## src/rtl/hadamard8_pipe.sv

```systemverilog
// -----------------------------------------------------------------------------
// hadamard8_pipe
//
// Pipelined 8-point 1-D Walsh-Hadamard transform stage. One 8-lane row vector is
// accepted per cycle. Each result is normalised by 1/8 and returned at BW bits
// with a valid flag and an end-of-block marker. The output feeds the transpose
// memory directly.
//
// Pipeline: S1 (distance-4 butterflies) -> S2 (distance 2) -> S3 (distance 1)
//           -> output stage (>>> 3, optional round + saturate). Latency 4 cycles.
//
// Build option:
//   HADAMARD_ROUND_EN  defined   : o = sat((y + 4) >>> 3), round-half-up
//                      undefined : o = y >>> 3, floor (always fits in BW bits)
//
// Ports:
//   i_clk     in   1      clock, rising edge
//   i_Reset   in   1      synchronous active-high reset
//   i_data    in   8*BW   input vector, lane k = i_data[(8-k)*BW-1 -: BW]
//   i_enable  in   1      input valid
//   o_data    out  8*BW   transformed vector, same lane packing
//   o_en      out  1      output valid
//   o_last    out  1      valid output carrying row 7 of an 8-row block
// -----------------------------------------------------------------------------
module hadamard8_pipe #(
  parameter int BW = 12
) (
  input  logic            i_clk,
  input  logic            i_Reset,
  input  logic [8*BW-1:0] i_data,
  input  logic            i_enable,
  output logic [8*BW-1:0] o_data,
  output logic            o_en,
  output logic            o_last
);

  logic signed [BW-1:0] x    [8];
  logic signed [BW:0]   s1_d [8];
  logic signed [BW:0]   s1   [8];
  logic signed [BW+1:0] s2_d [8];
  logic signed [BW+1:0] s2   [8];
  logic signed [BW+2:0] s3_d [8];
  logic signed [BW+2:0] s3   [8];
  logic [BW-1:0]        res  [8];
  logic [3:0]           vld;
  logic [2:0]           blk_cnt;

  // The three fractional bits dropped by the normalising shift.
  logic [23:0]          low_bits;
  logic                 unused_low;

`ifdef HADAMARD_ROUND_EN
  logic [BW+3:0]        yr [8];
  logic [BW:0]          yt [8];
`endif

  // Input lane unpacking: lane 0 is the MSB slice.
  always_comb begin
    for (int k = 0; k < 8; k++) begin
      x[k] = i_data[(8-k)*BW-1 -: BW];
    end
  end

  // S1: distance-4 butterflies, BW+1 bits.
  always_comb begin
    for (int i = 0; i < 8; i++) begin
      s1_d[i] = '0;
    end
    for (int i = 0; i < 4; i++) begin
      s1_d[i]   = {x[i][BW-1], x[i]} + {x[i+4][BW-1], x[i+4]};
      s1_d[i+4] = {x[i][BW-1], x[i]} - {x[i+4][BW-1], x[i+4]};
    end
  end

  // S2: distance-2 butterflies inside each half, BW+2 bits.
  always_comb begin
    for (int i = 0; i < 8; i++) begin
      s2_d[i] = '0;
    end
    for (int b = 0; b < 8; b += 4) begin
      for (int i = 0; i < 2; i++) begin
        s2_d[b+i]   = {s1[b+i][BW], s1[b+i]} + {s1[b+i+2][BW], s1[b+i+2]};
        s2_d[b+i+2] = {s1[b+i][BW], s1[b+i]} - {s1[b+i+2][BW], s1[b+i+2]};
      end
    end
  end

  // S3: distance-1 butterflies on adjacent pairs, BW+3 bits. The in-place
  // ordering of the three stages leaves the result in natural Hadamard order.
  always_comb begin
    for (int i = 0; i < 8; i++) begin
      s3_d[i] = '0;
    end
    for (int p = 0; p < 8; p += 2) begin
      s3_d[p]   = {s2[p][BW+1], s2[p]} + {s2[p+1][BW+1], s2[p+1]};
      s3_d[p+1] = {s2[p][BW+1], s2[p]} - {s2[p+1][BW+1], s2[p+1]};
    end
  end

  // Output normalisation.
`ifdef HADAMARD_ROUND_EN
  always_comb begin
    low_bits = '0;
    for (int j = 0; j < 8; j++) begin
      yr[j] = {s3[j][BW+2], s3[j]} + (BW+4)'(4);
      yt[j] = yr[j][BW+3:3];
      low_bits[j*3 +: 3] = yr[j][2:0];
      // Only +2^(BW-1) can overflow; the two top bits disagree exactly then.
      if (yt[j][BW] != yt[j][BW-1]) begin
        res[j] = yt[j][BW] ? {1'b1, {(BW-1){1'b0}}} : {1'b0, {(BW-1){1'b1}}};
      end else begin
        res[j] = yt[j][BW-1:0];
      end
    end
  end
`else
  always_comb begin
    low_bits = '0;
    for (int j = 0; j < 8; j++) begin
      res[j] = s3[j][BW+2:3];
      low_bits[j*3 +: 3] = s3[j][2:0];
    end
  end
`endif

  assign unused_low = ^low_bits;

  // Data registers hold when their stage's valid-in is low, so o_data keeps the
  // last result through bubbles.
  always_ff @(posedge i_clk) begin
    if (i_Reset) begin
      vld     <= '0;
      blk_cnt <= '0;
      o_data  <= '0;
      for (int i = 0; i < 8; i++) begin
        s1[i] <= '0;
        s2[i] <= '0;
        s3[i] <= '0;
      end
    end else begin
      vld <= {vld[2:0], i_enable};
      if (i_enable) begin
        for (int i = 0; i < 8; i++) s1[i] <= s1_d[i];
      end
      if (vld[0]) begin
        for (int i = 0; i < 8; i++) s2[i] <= s2_d[i];
      end
      if (vld[1]) begin
        for (int i = 0; i < 8; i++) s3[i] <= s3_d[i];
      end
      if (vld[2]) begin
        for (int j = 0; j < 8; j++) o_data[(8-j)*BW-1 -: BW] <= res[j];
      end
      if (vld[3]) begin
        blk_cnt <= blk_cnt + 3'd1;
      end
    end
  end

  assign o_en   = vld[3];
  assign o_last = vld[3] && (blk_cnt == 3'd7);

endmodule

```

## config.mk

```make
export PLATFORM = ihp-sg13g2
export DESIGN_NAME = hadamard8_pipe
export DESIGN_NICKNAME = d
export VERILOG_FILES = /design/src/rtl/hadamard8_pipe.sv
export SDC_FILE = /design/constraint.sdc
export NUM_CORES = 1
export LEC_CHECK = 0
export BUFFER_PORTS_ARGS = -buffer_cell sg13g2_buf_2
export CAP_MARGIN = 20
export CORE_ASPECT_RATIO = 1.1
export CORE_MARGIN = 20
export CORE_UTILIZATION = 52
export DETAILED_ROUTE_END_ITERATION = 16
export GPL_TIMING_DRIVEN = 0
export HOLD_SLACK_MARGIN = 0.08
export PLACE_DENSITY = 0.76
export SLEW_MARGIN = 20
export SYNTH_ARGS = -nofsm -noshare
export SYNTH_HDL_FRONTEND = slang
export SYNTH_SLANG_ARGS = --single-unit
```

## constraint.sdc

```tcl
create_clock -name i_clk -period 2.2 [get_ports i_clk]
set_input_delay 0.44 -clock i_clk [delete_from_list [all_inputs] [get_ports i_clk]]
set_output_delay 0.44 -clock i_clk [all_outputs]
set_load 0.02 [all_outputs]
```

# == After elaboration in Yosys (flattened, before gate mapping) ==
# Memories as Yosys holds them, arrays and structs flattened. A register that Yosys moved wholly into a read port is not among the register bits.
# Cells that the tools add are included.
# classes
n_addsub,25
n_eq_ne,1
mux,35
bitwise,24
reduce_logical,1
# op_table
op,n
$mux W15,8
$mux W14,8
$mux W13,8
$add A14 B14 Y15,4
$sub A14 B14 Y15,4
$add A13 B13 Y14,4
$sub A13 B13 Y14,4
$add A12 B12 Y13,4
$sub A12 B12 Y13,4
$or A1 B1 Y1,24
$mux W1,11
$add A3 B1 Y3 const B,1
$eq A3 B3 Y1 const B,1
$logic_and A1 B1 Y1,1
# totals
regBits,7
ram_bits,336
input_bits,99
out_inout_bits,98
wordCells,91
memories,3
# mem_list
name,depth,word_bits,rd,rd_ports_with_merged_regs,write_ports,line_no,rtl
s3,8,15,8,8,8,43,logic signed [BW+2:0] s3 [8];
s2,8,14,8,0,8,41,logic signed [BW+1:0] s2 [8];
s1,8,13,8,0,8,39,logic signed [BW:0] s1 [8];

# == Longest topological paths before layout ==
# Gate-level depths: netlist of the first run.
# depth
depth_word,4
ltp_mapped,16
depth_no_buf,12

# == Least setup slack after synthesis of the first run ==
# No wires, ideal clock.
# synth_path
kind,in2reg
start,input port i_data[72]
end,memory s1[0][24] (netlist name)
setup_ns,0.124
arrival_time_ns,1.992
required_ns,2.076
setup_slack_ns,0.084
cell_stages,13
path_buffers,1
path_cell_list,buf_4 a21o_1 a221oi_1 o21ai_1 a221oi_1 o21ai_1 nand3_1 a21o_1 o21ai_1 o21ai_1 nor2_1 and2_1 or4_1
# synth_lines
element,line_no,rtl
"start, declared",30,"input logic [8*BW-1:0] i_data,"
"end, declared",39,

==> load_flow_metrics.sql, run 1 <==
INSERT INTO impl_metrics (metric_group, metric, value, unit) VALUES
('detailed_routing', 'wl_metal4', '10500', 'um'),
('sta', 'slew-limit-headroom', '83.8', '%'),
('global_route', 'first_global_vias', '26900', ''),
('power_and_ir_drop', 'peakVddDrop', '0.00942', 'V'),
('sta', 'finalHoldViolations', '0', ''),
('synthesis', 'syn-instance-count', '3939', ''),
('global_route', 'grt.total_usage', '13.0', '%'),
('synthesis', 'synth_area_per_cell', '13.4', 'um2'),
('detailed_routing', 'metal3RoutedLength', '57100', 'um'),
('power_and_ir_drop', 'p_per_area', '354', 'nW/um2'),
('die', 'core_region_area', '99800', 'um2'),
('synthesis', 'yosys_warnings', '1', ''),
('sta', 'worst_pin_slew', '0.405', 'ns'),
('die', 'die_w', '344', 'um'),
('clock_network', 'tritoncts', 'done', ''),
('detailed_routing', 'drt-vias-per-instance', '5.97', ''),
('sta', 'rsz_0062_raised_after_global_routing', 'true', ''),
('status', 'status', 'complete, no violations', ''),
('synthesis', 'post-synth-top-area-fraction', '38.2', '%'),
('place', 'gp_routability_congestion', '0.563', ''),
('min_path', 'hp-start', 's3[1][57]', ''),
('synthesis', 'synthesis.area', '52700', 'um2'),
('synthesis', 'postSynthRegisterBits', '411', ''),
('detailed_routing', 'routed_wl', '132000', 'um'),
('die', 'fp.dieArea', '129000', 'um2'),
('synthesis', 'ys_top_cells_by_count', 'nor2_1, a21oi_1, dfrbpq_1', ''),
('layout', 'insertedDiodeCount', '0', ''),
('clock_network', 'cts.htree.levels', '3', ''),
('synthesis', 'yosys-top-cells-area', 'dfrbpq_1, a21oi_1, nor2_1', ''),
('clock_network', 'insertion_delay', '0.30', 'ns'),
('sta', 'final.setup.tns', '0', 'ns'),
('detailed_routing', 'routedWlPerCell', '27.7', 'um'),
('worst_setup_path', 'critPathMaxFanout', '5', ''),
('sta', 'layout_min_cycle_time', '2.13', 'ns'),
('clock_network', 'cts-root-buf', 'buf_16', ''),
('die', 'n_tap_cell', '0', ''),
('sta', 'setup_viol', '0', ''),
('global_route', 'grt_overflow_total', '0', ''),
('worst_setup_path', 'worst_setup_path_start_kind', 'primary input', ''),
('clock_network', 'cts.reportedPaths.clkPinSlew', '0.02', 'ns'),
('power_and_ir_drop', 'total_power', '0.0220', 'W'),
('sta', 'fin_worst_hold_slack', '0.294', 'ns'),
('job', 'max-cap-violations', '0', ''),
('sta', 'drv_slew', '0', ''),
('place', 'placed_cell_areas', '58100', 'um2'),
('die', 'num_rows', '87', ''),
('global_route', 'pin_count_of_the_biggest_net_entering_global_routing', '9', ''),
('sta', 'final.setup_skew', '0.0116', 'ns'),
('min_path', 'whs_path_depth', '2', ''),
('worst_setup_path', 'worst_ep_required_time', '2.36', 'ns'),
('synthesis', 'yosysUniqueCellTypes', '38', ''),
('layout', 'area_growth', '17.9', '%'),
('worst_setup_path', 'worst_ep_arrival_time', '2.29', 'ns'),
('synthesis', 'post-synth-top-count-cell', 'nor2_1', ''),
('power_and_ir_drop', 'leakagePower', '2640', 'nW'),
('sta', 'fanout_violations', '0', ''),
('worst_setup_path', 'worst-setup-path-type', 'primary input to flop', ''),
('clock_network', 'cts_num_sinks', '411', ''),
('worst_setup_path', 'r2r.worst_path.cells', '15', ''),
('die', 'ios', '197', ''),
('clock_network', 'hold_buffers_post_cts', '0', ''),
('worst_setup_path', 'regToRegStartpoint', 's1[0][65]', ''),
('die', 'start_util', '52.9', '%'),
('layout', 'post_route_cells_drive_above_1_share', '7.73', '%'),
('place', 'hpwl', '109000', 'um'),
('global_route', 'grt_antenna_before_repair', '1', ''),
('synthesis', 'synth.yosys.seq_area_share', '38.2', '%'),
('layout', 'finish.instance_area', '62200', 'um2'),
('detailed_routing', 'detail_route.first_pass.iterations', '5', ''),
('worst_setup_path', 'worstSetupStartpoint', 'i_data[72]', ''),
('min_path', 'hold_crit_path_type', 'flop to flop', '');
## critical path, cell delays in order
cell and delay [ns]:
buf_4 0.07, a21o_1 0.12, a221oi_1 0.24, o21ai_1 0.14
a221oi_1 0.24, o21ai_1 0.12, nand3_1 0.10, a21o_1 0.13
o21ai_1 0.13, o21ai_1 0.19, buf_2 0.13, xnor2_1 0.09
a21oi_1 0.08, nor2_1 0.08
## registers in the layout, summed over array words and instances (netlist names)
name,flops
vld,4
o_data,96
s3,96
s1,102
blk_cnt,3
s2,110
## timing repair
action,CTS,global route
setup endpoints to repair,37,60
setup buffers,9,75
resized for setup,14,69
pin swaps,11,108
## final timing paths
kind | slack (ns) | endpoint
max | 0.07 | s1[0][23]
min reg2reg | 0.29 | s3[1][57]
min | 0.29 | s3[1][57]
max reg2reg | 0.07 | s2[0][25]
## final cells by class
| class | count | area, um2 |
|---|---|---|
| clock buffers | 66 | 2990 |
| multi-input cells | 2902 | 28300 |
| repair buffers | 378 | 3120 |
| fillers | 5423 | 37600 |
| tie cells | 411 | 2980 |
| inverters | 173 | 960 |
| plain buffers | 446 | 3710 |
| flip-flops and latches | 411 | 20100 |
## cells by family after synthesis
| family | after synthesis | synth area share (%) |
|---|---|---|
| XOR/XNOR | 356 | 9.80 |
| buffers and inverters | 625 | 8.92 |
| other | 1 | 0.0138 |
| AND/OR/NAND/NOR | 1660 | 26.3 |
| flip-flops | 411 | 38.2 |
| multiplexers | 14 | 0.482 |
| AO/OA/AOI/OAI | 872 | 16.3 |
## through the flow
| step | worst slack (ns) | utilization (%) | instances |
|---|---|---|---|
| 2_1_floorplan | 0.0843 | - | 4349 |
| 3_3_place_gp | -0.201 | 57.0 | 4480 |
| 3_5_place_dp | -0.248 | 58.2 | 4643 |
| 4_1_cts | 0.00442 | 61.4 | 4718 |
| 5_1_grt | -0.0752 | 62.3 | 4787 |
| 6_report | 0.0714 | 62.3 | 4787 |
## layer usage
metal / vias to the layer above / part of all wire (%) / GRT usage, %
Metal3: 1045 / 43 / 20.3
Metal2: 13000 / 49 / 32.0
Metal5: - / 0.14 / 0.0452
Metal1: 14500 / - / -
Metal4: 10 / 7.9 / 1.11
## cell usage in the layout, fill, tap and decap left out, types with 93 or more instances in the layout
cell,n
nand2_1,362
o21ai_1,259
tiehi,411
a21oi_1,431
buf_2,174
xnor2_1,263
buf_1,607
dfrbpq_1,406
inv_1,167
xor2_1,93
nand2b_1,177
nor2_1,547
nor2b_1,143
## report_power, final
part           internal (W)  switching (W)
sequential           0.0107       0.000106
clock               0.00436        0.00232
combinational       0.00176        0.00276
total                0.0168        0.00519
Power figures use the tool's default switching activity.
==> inputs of run 2 (changes only) <==
Settings changed: SETUP_SLACK_MARGIN from default to 0.5.
==> load_flow_metrics.sql, run 2 (same netlist as run 1, synthesis figures left out) <==
INSERT INTO impl_metrics (metric_group, metric, value, unit) VALUES
('status', 'status', 'complete, but fails checks', ''),
('status', 'violations', 'setup timing', ''),
('place', 'port_buffers', '131', ''),
('worst_setup_path', 'worst_ep_arrival_time', '2.42', 'ns'),
('worst_setup_path', 'worstSetupStartpoint', 's1[0][52]', ''),
('detailed_routing', 'wl_metal4', '15000', 'um'),
('clock_network', 'cts_num_sinks', '411', ''),
('detailed_routing', 'detailroute.via_count', '31100', ''),
('die', 'die_w', '344', 'um'),
('die', 'ios', '197', ''),
('layout', 'finish.instance_area', '67700', 'um2'),
('detailed_routing', 'routed_wl', '144000', 'um'),
('sta', 'clock.fmax', '445', 'MHz'),
('layout', 'most_common_cell_after_layout_fill_and_taps_aside', 'buf_1', ''),
('detailed_routing', 'wl_metal2', '70100', 'um'),
('detailed_routing', 'route.antenna.remaining_nets', '0', ''),
('worst_setup_path', 'worst-setup-path-type', 'flop to flop', ''),
('sta', 'worst_pin_slew', '0.433', 'ns'),
('global_route', 'grt.total_usage', '13.7', '%'),
('sta', 'drv_slew', '0', ''),
('sta', 'final.setup_skew', '0.00953', 'ns'),
('sta', 'setup_viol', '12', ''),
('power_and_ir_drop', 'peakVddDrop', '0.00897', 'V'),
('detailed_routing', 'initialDrtViolationCount', '2297', ''),
('die', 'floorplan.die.height', '374', 'um'),
('clock_network', 'cts.htree.levels', '3', ''),
('layout', 'seq_area', '20200', 'um2'),
('layout', 'number_of_nets_in_the_layout', '5313', ''),
('clock_network', 'max-clock-path-buffers', '3', ''),
('layout', 'area_growth', '28.3', '%'),
('detailed_routing', 'drt-vias-per-instance', '5.96', ''),
('global_route', 'global_route_wire_length_before_repair', '203000', 'um'),
('layout', 'insertedDiodeCount', '0', ''),
('worst_setup_path', 'worst_ep_required_time', '2.37', 'ns'),
('detailed_routing', 'topRoutingLayerUsed', 'Metal5', ''),
('power_and_ir_drop', 'total_power', '0.0228', 'W'),
('worst_setup_path', 'cp-end-kind', 'flop', ''),
('clock_network', 'hold_buffers_post_cts', '0', ''),
('sta', 'finalHoldViolations', '0', ''),
('power_and_ir_drop', 'leakagePower', '2420', 'nW'),
('layout', 'multi_input_area', '29100', 'um2'),
('detailed_routing', 'detail_route.first_pass.iterations', '5', ''),
('min_path', 'hold_crit_path_type', 'flop to flop', ''),
('clock_network', 'cts-root-buf', 'buf_16', ''),
('global_route', 'first_global_vias', '28400', ''),
('worst_setup_path', 'r2r.worst_path.cells', '26', ''),
('power_and_ir_drop', 'p_per_area', '337', 'nW/um2'),
('layout', 'largestRegisters', 's2 x110, s1 x102', ''),
('sta', 'timing.final.crit_share', '102', '%'),
('layout', 'largest_register_ffs', '110', ''),
('die', 'start_util', '52.9', '%'),
('place', 'dp_worst_setup_slack', '-0.247', 'ns'),
('worst_setup_path', 'regToRegStartpoint', 's1[0][52]', ''),
('die', 'fp.dieArea', '129000', 'um2'),
('worst_setup_path', 'critPathMaxFanout', '2', ''),
('global_route', 'grt_antenna_before_repair', '0', ''),
('layout', 'registers.top_by_ff_count', 's2', ''),
('detailed_routing', 'metal3RoutedLength', '58500', 'um'),
('layout', 'post_route_cells_drive_above_1_share', '14.1', '%'),
('detailed_routing', 'routedWlPerCell', '27.6', 'um'),
('clock_network', 'cts.reportedPaths.clkPinSlew', '0.02', 'ns'),
('place', 'hpwl', '110000', 'um'),
('clock_network', 'cts_buffers', '61', ''),
('die', 'core_region_area', '99800', 'um2'),
('sta', 'fanout_violations', '0', ''),
('global_route', 'pin_count_of_the_biggest_net_entering_global_routing', '9', ''),
('detailed_routing', 'drc', '0', ''),
('place', 'gp_routability_congestion', '0.551', ''),
('layout', 'most-common-layout-cells', 'buf_1, nor2_1, tiehi', ''),
('worst_setup_path', 'worst_setup_path_start_kind', 'flop', ''),
('die', 'num_rows', '87', ''),
('min_path', 'hp-start', 's3[1][57]', ''),
('clock_network', 'insertion_delay', '0.29', 'ns'),
('sta', 'slew-limit-headroom', '82.7', '%'),
('layout', 'fill_cells', '4955', ''),
('min_path', 'whs_path_depth', '2', ''),
('layout', 'fin_cells', '5217', ''),
('clock_network', 'tritoncts', 'done', ''),
('sta', 'fin_worst_hold_slack', '0.292', 'ns'),
('die', 'n_tap_cell', '0', ''),
('sta', 'rsz_0062_raised_after_global_routing', 'true', ''),
('place', 'placed_cell_areas', '58700', 'um2'),
('place', 'dp_cells', '4643', ''),
('sta', 'layout_min_cycle_time', '2.25', 'ns'),
('job', 'max-cap-violations', '0', ''),
('global_route', 'grt_overflow_total', '0', ''),
('sta', 'finalWorstSetupSlack', '-0.0457', 'ns');
[run 2: timing repair]
action,CTS,global route
setup buffers,334,174
resized for setup,167,269
endpoints found under the setup margin,298,266
pin swaps,202,243
[run 2: cell type report]
cell class,instances,area share (%)
multi-input combinational,2902,43.0
sequential,411,29.8
timing repair buffer,802,10.4
buffer,452,6.48
clock buffer,66,4.42
tie,411,4.41
inverter,173,1.44
[run 2: worst paths after layout]
path / slack [ns] / to
hold / removal: 0.29 / s3[1][57]
hold reg to reg: 0.29 / s3[1][57]
setup / recovery: -0.05 / s2[1][2]
setup reg to reg: -0.05 / s2[1][2]
[run 2: critical path, cell delays in order (launching register included)]
cell	delay, ns
dfrbpq_2	0.19
buf_8	0.08
nand3_1	0.14
buf_1	0.11
buf_1	0.06
buf_1	0.06
buf_1	0.06
buf_1	0.07
buf_1	0.07
buf_1	0.06
buf_1	0.06
buf_1	0.07
buf_1	0.07
buf_1	0.06
buf_2	0.07
buf_2	0.07
buf_1	0.06
buf_1	0.06
buf_1	0.06
buf_1	0.06
buf_2	0.08
buf_2	0.08
a21oi_2	0.08
xnor2_1	0.15
nor2_2	0.08
a21oi_2	0.07
nor2_1	0.04
[run 2: per-stage QoR]
stage	util, %	setup TNS, ns
floorplan	-	0
global placement	57.7	-0.446
detailed placement	58.9	-14.11
CTS	65.3	0
global route	67.8	-4.15
finish	67.8	-0.209
[run 2: power breakdown]
part,switching (W),internal (W)
Combinational,0.00311,0.00229
Clock,0.00226,0.00436
Sequential,0.000107,0.0107
Total,0.00548,0.0174
[run 2: routing by layer]
metal / track usage, % / vias up
Metal1: - / 15400
Metal2: 34.6 / 14100
Metal3: 20.4 / 1582
Metal4: 1.56 / 29
Metal5: 0 / -
==> inputs of run 3 (changes only) <==
Settings changed: CTS_BUF_LIST from default to sg13g2_buf_4, PLACE_DENSITY 0.76 to 0.85.
==> load_flow_metrics.sql, run 3 (same netlist as run 1, synthesis figures left out) <==
INSERT INTO impl_metrics (metric_group, metric, value, unit) VALUES
('worst_setup_path', 'cp-end-kind', 'flop', ''),
('die', 'ios', '197', ''),
('worst_setup_path', 'worst_path_largest_cell_delay', '0.20', 'ns'),
('layout', 'largest_register_ffs', '110', ''),
('worst_setup_path', 'worstSetupPathDepth', '23', ''),
('worst_setup_path', 'worst_setup_path_start_kind', 'flop', ''),
('sta', 'finalHoldViolations', '0', ''),
('layout', 'number_of_nets_in_the_layout', '5261', ''),
('place', 'hpwl', '108000', 'um'),
('clock_network', 'cts_num_sinks', '411', ''),
('worst_setup_path', 'worst-setup-path-type', 'flop to flop', ''),
('clock_network', 'cts-root-buf', 'buf_4', ''),
('status', 'status', 'complete, but fails checks', ''),
('sta', 'clock.fmax', '454', 'MHz'),
('sta', 'fanout_violations', '1', ''),
('sta', 'layout_min_cycle_time', '2.20', 'ns'),
('worst_setup_path', 'critPathMaxFanout', '8', ''),
('sta', 'rsz_0062_raised_after_global_routing', 'true', ''),
('global_route', 'grt_overflow_total', '0', ''),
('sta', 'slew-limit-headroom', '85.2', '%'),
('detailed_routing', 'drc', '0', ''),
('power_and_ir_drop', 'switching_share', '26.3', '%'),
('sta', 'setup_viol', '1', ''),
('job', 'max-cap-violations', '0', ''),
('detailed_routing', 'initialDrtViolationCount', '2808', ''),
('worst_setup_path', 'worstSetupStartpoint', 's2[0][44]', ''),
('die', 'die_w', '344', 'um'),
('worst_setup_path', 'critPathSlowestCell', 'dfrbpq_2', ''),
('die', 'core_region_area', '99800', 'um2'),
('layout', 'most-common-layout-cells', 'buf_1, nor2_1, tiehi', ''),
('layout', 'largestRegisters', 's2 x110, s1 x102', ''),
('sta', 'final.setup.tns', '-0.000603', 'ns'),
('power_and_ir_drop', 'p_int', '0.0146', 'W'),
('clock_network', 'tritoncts', 'done', ''),
('sta', 'timing.final.crit_share', '100', '%'),
('layout', 'registers.top_by_ff_count', 's2', ''),
('clock_network', 'insertion_delay', '0.49', 'ns'),
('detailed_routing', 'drt-vias-per-instance', '6.10', ''),
('power_and_ir_drop', 'sequentialPowerShare', '54.2', '%'),
('layout', 'fin_cells', '5210', ''),
('worst_setup_path', 'crit_path_frequent_cell', 'buf_1', ''),
('power_and_ir_drop', 'pwr-share-comb', '27.4', '%'),
('layout', 'most_common_cell_after_layout_fill_and_taps_aside', 'buf_1', ''),
('place', 'gp_routability_congestion', '0.561', ''),
('layout', 'area_growth', '24.8', '%'),
('clock_network', 'max-clock-path-buffers', '3', ''),
('place', 'dp_cells', '4643', ''),
('detailed_routing', 'detail_route.first_pass.iterations', '5', ''),
('detailed_routing', 'detailroute.via_count', '31800', ''),
('place', 'port_buffers', '131', ''),
('global_route', 'grt.total_usage', '13.7', '%'),
('min_path', 'hold_crit_path_type', 'primary input to flop', ''),
('status', 'violations', 'fanout limit, setup timing', ''),
('layout', 'post_route_cells_drive_above_1_share', '14.8', '%'),
('worst_setup_path', 'worstPathCellList', 'buf_8 > buf_4 > nor2b_1 > a221oi_1 > buf_1 > buf_1 > buf_1 > buf_1 > buf_2 > buf_2 > buf_1 > buf_1 > buf_1 > buf_1 > buf_2 > buf_1 > buf_1 > buf_1 > buf_1 > nand3_1 > xnor2_1 > a21oi_2 > nor2_2', ''),
('global_route', 'pin_count_of_the_biggest_net_entering_global_routing', '17', ''),
('worst_setup_path', 'worst_ep_required_time', '2.55', 'ns'),
('global_route', 'global_route_wire_length_before_repair', '204000', 'um'),
('power_and_ir_drop', 'netSwitchingPower', '0.00522', 'W'),
('power_and_ir_drop', 'p_per_area', '302', 'nW/um2'),
('clock_network', 'cts_buffers', '88', ''),
('die', 'num_rows', '87', ''),
('power_and_ir_drop', 'leakagePower', '2520', 'nW'),
('layout', 'insertedDiodeCount', '0', ''),
('die', 'floorplan.die.height', '374', 'um'),
('sta', 'worst_pin_slew', '0.372', 'ns'),
('die', 'fp.dieArea', '129000', 'um2'),
('worst_setup_path', 'critical_path_buf_inv_count', '17', ''),
('die', 'start_util', '52.9', '%'),
('die', 'n_tap_cell', '0', ''),
('clock_network', 'cts.reportedPaths.clkPinSlew', '0.05', 'ns'),
('global_route', 'first_global_vias', '28700', ''),
('sta', 'final.setup_skew', '0.0346', 'ns'),
('detailed_routing', 'routedWlPerCell', '27.6', 'um'),
('power_and_ir_drop', 'peakVddDrop', '0.0105', 'V'),
('detailed_routing', 'routed_wl', '144000', 'um'),
('place', 'placed_cell_areas', '58700', 'um2'),
('layout', 'finish.instance_area', '65800', 'um2'),
('worst_setup_path', 'worst_ep_arrival_time', '2.55', 'ns'),
('worst_setup_path', 'r2r.worst_path.cells', '23', ''),
('min_path', 'whs_path_depth', '3', ''),
('min_path', 'hp-start', 'i_data[84]', ''),
('sta', 'finalWorstSetupSlack', '-0.000603', 'ns'),
('worst_setup_path', 'regToRegStartpoint', 's2[0][44]', ''),
('sta', 'drv_slew', '0', ''),
('clock_network', 'cts.htree.levels', '4', ''),
('global_route', 'grt_antenna_before_repair', '1', ''),
('power_and_ir_drop', 'pwr-share-clk', '18.4', '%'),
('worst_setup_path', 'critical_path.top_delay_family', 'buffers and inverters', ''),
('detailed_routing', 'route.antenna.remaining_nets', '0', '');
-- run 3: cell count changes in the layout (fill, tap and decap cells not counted), moves of 10 or more --
| cell | before | now |
|---|---|---|
| buf_1 | 845 | 804 |
| buf_16 | 84 | 19 |
| buf_2 | 312 | 278 |
| buf_4 | 21 | 117 |
| inv_1 | 164 | 188 |
| inv_2 | 6 | 16 |
| nor2_1 | 500 | 484 |
| nor2_2 | 53 | 69 |
-- run 3: worst min-delay path: cells and delay by family --
kind / cells / cell delay (ns)
buffers and inverters: 1 / 0.05
AO/OA/AOI/OAI: 1 / 0.08
XOR/XNOR: 1 / 0.10
-- run 3: final cells by class --
class / count / area (um2)
repair buffers: 723 / 6470
tie cells: 411 / 2980
plain buffers: 452 / 4310
clock buffers: 97 / 1410
fillers: 4897 / 34000
inverters: 173 / 980
multi-input cells: 2902 / 29200
flip-flops and latches: 411 / 20100
clock inverters: 41 / 276
-- run 3: metal layers --
layer	GRT usage, %	vias to the layer above	routed length, um	share of wire [%]
Metal1	-	15300	-	-
Metal3	20.4	2035	58100	40
Metal4	1.80	37	17500	12
Metal5	0.0373	-	245	0.17
Metal2	34.0	14400	68000	47
-- run 3: power by group through the flow --
stage	clock (W)	combinational [W]	sequential, W
CTS	0.00361	0.00481	0.0108
detailed placement	0	0.00430	0.0109
global placement	0	0.00409	0.0109
finish	0.00366	0.00544	0.0108
floorplan	0	0.00319	0.0109
global route	0.00392	0.00587	0.0108
-- run 3: worst paths after layout --
path / end / slack [ns]
worst max-delay path: s3[0][48] / -0.0006
worst min-delay path: s1[0][52] / 0.22
worst max register to register: s3[0][48] / -0.0006
worst min register to register: o_data[51] / 0.29
-- run 3: what timing repair did --
action,4_1_cts,5_1_grt
endpoints found under the setup margin,173,215
setup buffers,311,118
pin swaps,205,256
gates resized for setup,190,230
hold buffers,0,0
-- run 3: stage by stage --
stage                     util [%]  setup slack (ns)  total power (W)  hold slack (ns)
after CTS                     63.9             0.136           0.0192            0.185
final                         66.0         -0.000603           0.0199            0.219
after global routing          66.0            -0.151           0.0206            0.152
after detailed placement      58.9            -0.225           0.0152            0.289
after global placement        57.7            -0.127           0.0150            0.278
after floorplan                  -             0.153           0.0140            0.263
